===== config.mk =====
export PLATFORM = asap7
export DESIGN_NAME = bin_neuron_array
export DESIGN_NICKNAME = d
export VERILOG_FILES = /design/src/rtl/bin_neuron_pkg.sv /design/src/rtl/bin_neuron_array_popcount_tree.sv /design/src/rtl/bin_neuron_array.sv
export SDC_FILE = /design/constraint.sdc
export NUM_CORES = 2
export LEC_CHECK = 0
export BUFFER_PORTS_ARGS = -buffer_cell BUFx4_ASAP7_75t_R
export CORE_ASPECT_RATIO = 0.5
export CORE_MARGIN = 0.75
export CORE_UTILIZATION = 55
export CORNER = TC
export CTS_BUF_LIST = BUFx2_ASAP7_75t_R BUFx4_ASAP7_75t_R BUFx8_ASAP7_75t_R
export DETAILED_ROUTE_END_ITERATION = 10
export PLACE_DENSITY_LB_ADDON = 0.15
export SLEW_MARGIN = 20
export SYNTH_ARGS = -nofsm -noshare
export SYNTH_HDL_FRONTEND = slang
export SYNTH_SLANG_ARGS = --single-unit
export TNS_END_PERCENT = 10

===== constraint.sdc =====
# times in ps, capacitances in fF
create_clock -name sys_clk -period 1010 [get_ports sys_clk]
set_clock_uncertainty 15 [all_clocks]
set_input_delay 101 -clock sys_clk [delete_from_list [all_inputs] [get_ports sys_clk]]
set_output_delay 101 -clock sys_clk [all_outputs]
set_load 2 [all_outputs]

===== src/rtl/bin_neuron_pkg.sv =====
// Shared defaults and arithmetic helpers for the binarised neuron array.
package bin_neuron_pkg;

  localparam int IN_W_DEF  = 64;
  localparam int CH_DEF    = 8;
  localparam int ACC_W_DEF = 24;
  localparam int LEN_W_DEF = 16;

  // Popcount of an XNOR word mapped onto the bipolar {-1,+1} domain.
  function automatic int bipolar(input int pop, input int width);
    return 2 * pop - width;
  endfunction

  function automatic longint sat_add(input longint a, input longint b, input int w);
    longint hi;
    longint lo;
    longint s;
    hi = (longint'(1) <<< (w - 1)) - longint'(1);
    lo = -hi - longint'(1);
    s  = a + b;
    if (s > hi) return hi;
    if (s < lo) return lo;
    return s;
  endfunction

endpackage


===== src/rtl/bin_neuron_array_popcount_tree.sv =====
// Combinational population count of an IN_W-bit word.
module popcount_tree #(
  parameter int IN_W = 64
) (
  input  logic [IN_W-1:0]            bits,
  output logic [$clog2(IN_W+1)-1:0]  count
);

  localparam int PC_W = $clog2(IN_W + 1);

  always_comb begin
    count = '0;
    for (int i = 0; i < IN_W; i++) begin
      count = count + PC_W'(bits[i]);
    end
  end

endmodule


===== src/rtl/bin_neuron_array.sv =====
// Multi-channel XNOR-popcount neuron array with valid/ready handshake.
// Optional per-channel final-sum output enabled by NEURON_ARRAY_SUM_OUT_EN.
module bin_neuron_array
  import bin_neuron_pkg::*;
#(
  parameter int IN_W  = IN_W_DEF,
  parameter int CH    = CH_DEF,
  parameter int ACC_W = ACC_W_DEF,
  parameter int LEN_W = LEN_W_DEF
) (
  input  logic                    sys_clk,
  input  logic                    sys_rst_n,
  input  logic [IN_W-1:0]         act_in,
  input  logic [CH*IN_W-1:0]      wgt_in,
  input  logic [LEN_W-1:0]        in_length,
  input  logic                    in_valid,
  output logic                    in_ready,
  input  logic                    thr_wr_en,
  input  logic [$clog2(CH)-1:0]   thr_wr_ch,
  input  logic [ACC_W-1:0]        thr_wr_data,
  output logic [CH-1:0]           out_bits,
  output logic                    out_valid,
  input  logic                    out_ready
`ifdef NEURON_ARRAY_SUM_OUT_EN
  ,
  output logic [CH*ACC_W-1:0]     out_sum
`endif
);

  localparam int PC_W = $clog2(IN_W + 1);

  logic                    stall;
  logic                    rdy_q;
  logic                    accept;
  logic [LEN_W-1:0]        cnt_q;
  logic [LEN_W-1:0]        len_q;
  logic [LEN_W-1:0]        len_eff;
  logic                    last_beat;

  logic                    s1_valid, s1_last;
  logic [IN_W-1:0]         s1_xnor [CH];
  logic [PC_W-1:0]         pop_w   [CH];
  logic                    s2_valid, s2_last;
  logic [PC_W-1:0]         s2_pop  [CH];

  logic signed [ACC_W-1:0] acc_q   [CH];
  logic signed [ACC_W-1:0] acc_sum [CH];
  logic signed [ACC_W-1:0] thr_q   [CH];
  logic [CH-1:0]           hit;

  // rdy_q keeps in_ready low while reset is held.
  assign stall    = out_valid && !out_ready;
  assign in_ready = rdy_q && !stall;
  assign accept   = in_valid && in_ready;

  // Length is captured on the first beat; a zero length behaves as one.
  always_comb begin
    len_eff = len_q;
    if (cnt_q == '0) len_eff = (in_length == '0) ? LEN_W'(1) : in_length;
    last_beat = ({1'b0, cnt_q} + (LEN_W+1)'(1)) >= {1'b0, len_eff};
  end

  for (genvar c = 0; c < CH; c++) begin : g_pop
    popcount_tree #(.IN_W(IN_W)) u_pop (
      .bits  (s1_xnor[c]),
      .count (pop_w[c])
    );
  end

  always_comb begin
    for (int c = 0; c < CH; c++) begin
      acc_sum[c] = ACC_W'(sat_add(longint'(acc_q[c]),
                                  longint'(bipolar(int'(s2_pop[c]), IN_W)),
                                  ACC_W));
      hit[c]     = (acc_sum[c] >= thr_q[c]);
    end
  end

  always_ff @(posedge sys_clk or negedge sys_rst_n) begin
    if (!sys_rst_n) begin
      for (int c = 0; c < CH; c++) thr_q[c] <= '0;
    end else if (thr_wr_en) begin
      thr_q[thr_wr_ch] <= $signed(thr_wr_data);
    end
  end

  always_ff @(posedge sys_clk or negedge sys_rst_n) begin
    if (!sys_rst_n) begin
      rdy_q     <= 1'b0;
      cnt_q     <= '0;
      len_q     <= '0;
      s1_valid  <= 1'b0;
      s1_last   <= 1'b0;
      s2_valid  <= 1'b0;
      s2_last   <= 1'b0;
      out_valid <= 1'b0;
      out_bits  <= '0;
`ifdef NEURON_ARRAY_SUM_OUT_EN
      out_sum   <= '0;
`endif
      for (int c = 0; c < CH; c++) begin
        s1_xnor[c] <= '0;
        s2_pop[c]  <= '0;
        acc_q[c]   <= '0;
      end
    end else begin
      rdy_q <= 1'b1;
      if (!stall) begin
        if (accept) begin
          cnt_q <= last_beat ? '0 : cnt_q + LEN_W'(1);
          if (cnt_q == '0) len_q <= len_eff;
        end
        s1_valid <= accept;
        s1_last  <= accept && last_beat;
        s2_valid <= s1_valid;
        s2_last  <= s1_last;
        for (int c = 0; c < CH; c++) begin
          if (accept)   s1_xnor[c] <= ~(act_in ^ wgt_in[c*IN_W +: IN_W]);
          if (s1_valid) s2_pop[c]  <= pop_w[c];
          if (s2_valid) acc_q[c]   <= s2_last ? '0 : acc_sum[c];
        end
        // A new result may replace the one handed off on this same edge.
        if (s2_valid && s2_last) begin
          out_valid <= 1'b1;
          out_bits  <= hit;
`ifdef NEURON_ARRAY_SUM_OUT_EN
          for (int c = 0; c < CH; c++) out_sum[c*ACC_W +: ACC_W] <= acc_sum[c];
`endif
        end else begin
          out_valid <= 1'b0;
        end
      end
    end
  end

endmodule


==> metrics.csv <==
metric;value;unit
Max-Cap Viols;0;
M3 wire len;14030;um
Synth Cell Area;0.001102;mm^2
post-layout min period;1042;ps
RePlAce Congestion;0.6301;
Starting Density;55.14;%
fraction of layout cells with a size suffix above 1;29.69;%
CTS clk-pin slew, worst paths;17;ps
first-pass GRT wire length;42150;um
critical path peak fanout;4;
YS warnings;1;
clock latency at the later pin of the worst-skew pair;111;ps
via count;79490;
ys flop type;DFFASRHQNx1;
Hold Path Class;in2async;
Max Used Layer;M6;
register area share after synthesis;34.32;%
Gate Count Post-Synth;7797;
n_diodes;0;
Synth top area share;34.32;%
I/O Buffers;633;
DRT M2 WL;9727;um
largest net degree at the start of global routing;189;
Pre-Repair DR Iteration Count;5;
Area growth syn-to-layout;11.33;%
leading area contributor after synthesis;DFFASRHQNx1;
synth unique cells;47;
period utilization;103.2;%
clk buf depth;3;
overall routed net length;29180;um
num rows;117;
Pins Over Slew Limit;0;
vias per cell;8.284;
crit path launch type;register;
Layout Nets;10220;
core area;0.001999;mm^2
# IOs;634;
Tightest Pin Transition;304.9;ps
# H-tree levels;3;
CTS buffer count;111;
Commonest cells post-synth;1080 x AO21x1, 998 x DFFASRHQNx1, 886 x XNOR2x2;
M4 Wirelength;4144;um
Async S/R FF share, synth;100.0;%
final worst slack;-32.21;ps
vias in the first global route;68170;
First DRT Iteration DRCs;2542;
GRT Total Usage;15.94;%
Setup Crit Path Kind;reg2reg;
chip height;33.16;um
status;finished with violations;
Hold Vio Cnt, Final;0;
Slew Limit Headroom;4.728;%
most instantiated library cell after synthesis;AO21x1;
Die W;64.82;um
f_max;959.5;MHz
dpl hpwl;22020;um
CTS root buf;BUFx8;
Crit path required time;1081;ps
WL/cell;3.041;um
Die Area;0.002149;mm^2
Yosys reg bits;998;
clk sinks;998;
CTS tree;done;
RSZ-0062 raised after global routing;yes;
GRT overflow;0;
Setup TNS Final;-108.0;ps
post-route ant nets;0;
Syn Area/Cell;0.1414;um^2
DRC;0;
Post CTS Setup Buffer Count;0;
Synth area leaders;DFFASRHQNx1 34%, XNOR2x2 13%, AO21x1 8.6%;
CP arrival;1113;ps
crit path capture type;register;
# setup viols final;9;
violated checks;setup timing;
## layout by cell type (no fill, tap or decap), drive strengths merged, types with 13 or more instances in the layout
cell type | Yosys | final
OA31 | 17 | 17
OA21 | 209 | 209
DFFASRHQN | 998 | 998
OA211 | 81 | 81
OR3 | 118 | 118
OR5 | 27 | 27
BUF | 503 | 922
AND5 | 36 | 36
AO32 | 54 | 54
NOR2 | 762 | 762
NAND3 | 17 | 17
AND4 | 98 | 98
AOI211 | 35 | 35
AO21 | 1080 | 1080
AOI22 | 13 | 13
AND2 | 171 | 171
AND3 | 276 | 276
MAJ | 144 | 144
AO221 | 31 | 31
TIEHI | 1 | 999
AOI21 | 93 | 93
AO22 | 142 | 142
OR2 | 85 | 85
OA22 | 44 | 44
OAI22 | 53 | 53
NAND2 | 171 | 171
XOR2 | 115 | 115
OR4 | 66 | 66
FA | 442 | 442
XNOR2 | 891 | 891
OAI21 | 83 | 83
INV | 885 | 914
## final cells by class
cell class                      instances  area [um^2]
Fill cell                           10520        772.0
Inverter                              885        38.74
Tie cell                              999        43.70
Multi-Input combinational cell       5410        648.1
Clock buffer                          169        26.61
Sequential cell                       998        378.3
Tap cell                              353        10.29
Timing Repair Buffer                  753        79.58
Clock inverter                         29        1.997
## worst max-delay path: stages, from the launching register on
cell and delay, ps:
DFFASRHQNx1 74, FAx1 96, FAx1 111, FAx1 77, INVx1 25, FAx1 53, INVx1 21, FAx1 57
INVx1 23, FAx1 54, INVx1 20, FAx1 60, FAx1 73, FAx1 39, INVx1 17, MAJx2 30
MAJx2 34, OA21x2 27, OA21x2 24, OA22x2 28, XOR2x2 35, OA21x2 20
## worst paths after layout
path | start | depth (start not counted) | to | slack, ps
min reg2reg | s1_last | 1 | s1_last | 45
min | sys_rst_n | 3 | acc_q[3] | 21
min in group sys_clk | in_length[13] | 3 | len_q[13] | 21
max in group asynchronous | sys_rst_n | 5 | acc_q[12] | 702
max reg2reg | s1_xnor[462] | 21 | s2_pop[54] | -32
max | s1_xnor[462] | 21 | s2_pop[54] | -32
## per-layer routing
metal | vias up | GRT usage, %
M7 | - | 0
M6 | 0 | 0
M5 | 10 | 4.171
M4 | 893 | 4.718
M3 | 6622 | 31.48
M2 | 45330 | 38.23
M1 | 26630 | -
## cells by family after synthesis
family | after synthesis | share of synthesized area (%)
adders and majority gates | 586 | 9.898
other | 1 | 0.003968
DFF | 998 | 34.32
and+or+nand+nor | 1836 | 15.14
buffers and inverters | 1388 | 6.892
xor gates and xnor gates | 1006 | 14.64
AOI/OAI and AO/OA | 1982 | 19.11
## metrics by stage
stage | cell area [um^2] | cells | hold WS (ps) | setup slack [ps] | utilization (%)
floorplan | 1146 | 8795 | 42.37 | 80.20 | -
global placement | 1193 | 9368 | 45.00 | 13.88 | 59.67
detailed placement | 1193 | 9368 | 45.41 | -3.700 | 59.67
CTS | 1223 | 9584 | 4.118 | -9.581 | 61.17
global route | 1227 | 9596 | 9.757 | -50.34 | 61.39
finish | 1227 | 9596 | 20.65 | -32.21 | 61.39
## state kept, by name (all words and copies together), names as in the netlist, 8 cells and up
name      count
s1_xnor     512
acc_q       192
thr_q       192
s2_pop       56
cnt_q        16
len_q        16
out_bits      8
## what timing repair did
item / in CTS / in global routing
hold buffers: 18 / 0
gates resized for setup: 0 / 2
hold endpoints to repair: 73 / 0
setup endpoints to repair: 4 / 24
pin swaps: 2 / 11
Power is left out: the tool's default activity adds up to more than one toggle a clock period on the data nets, which glitch-free logic cannot reach.
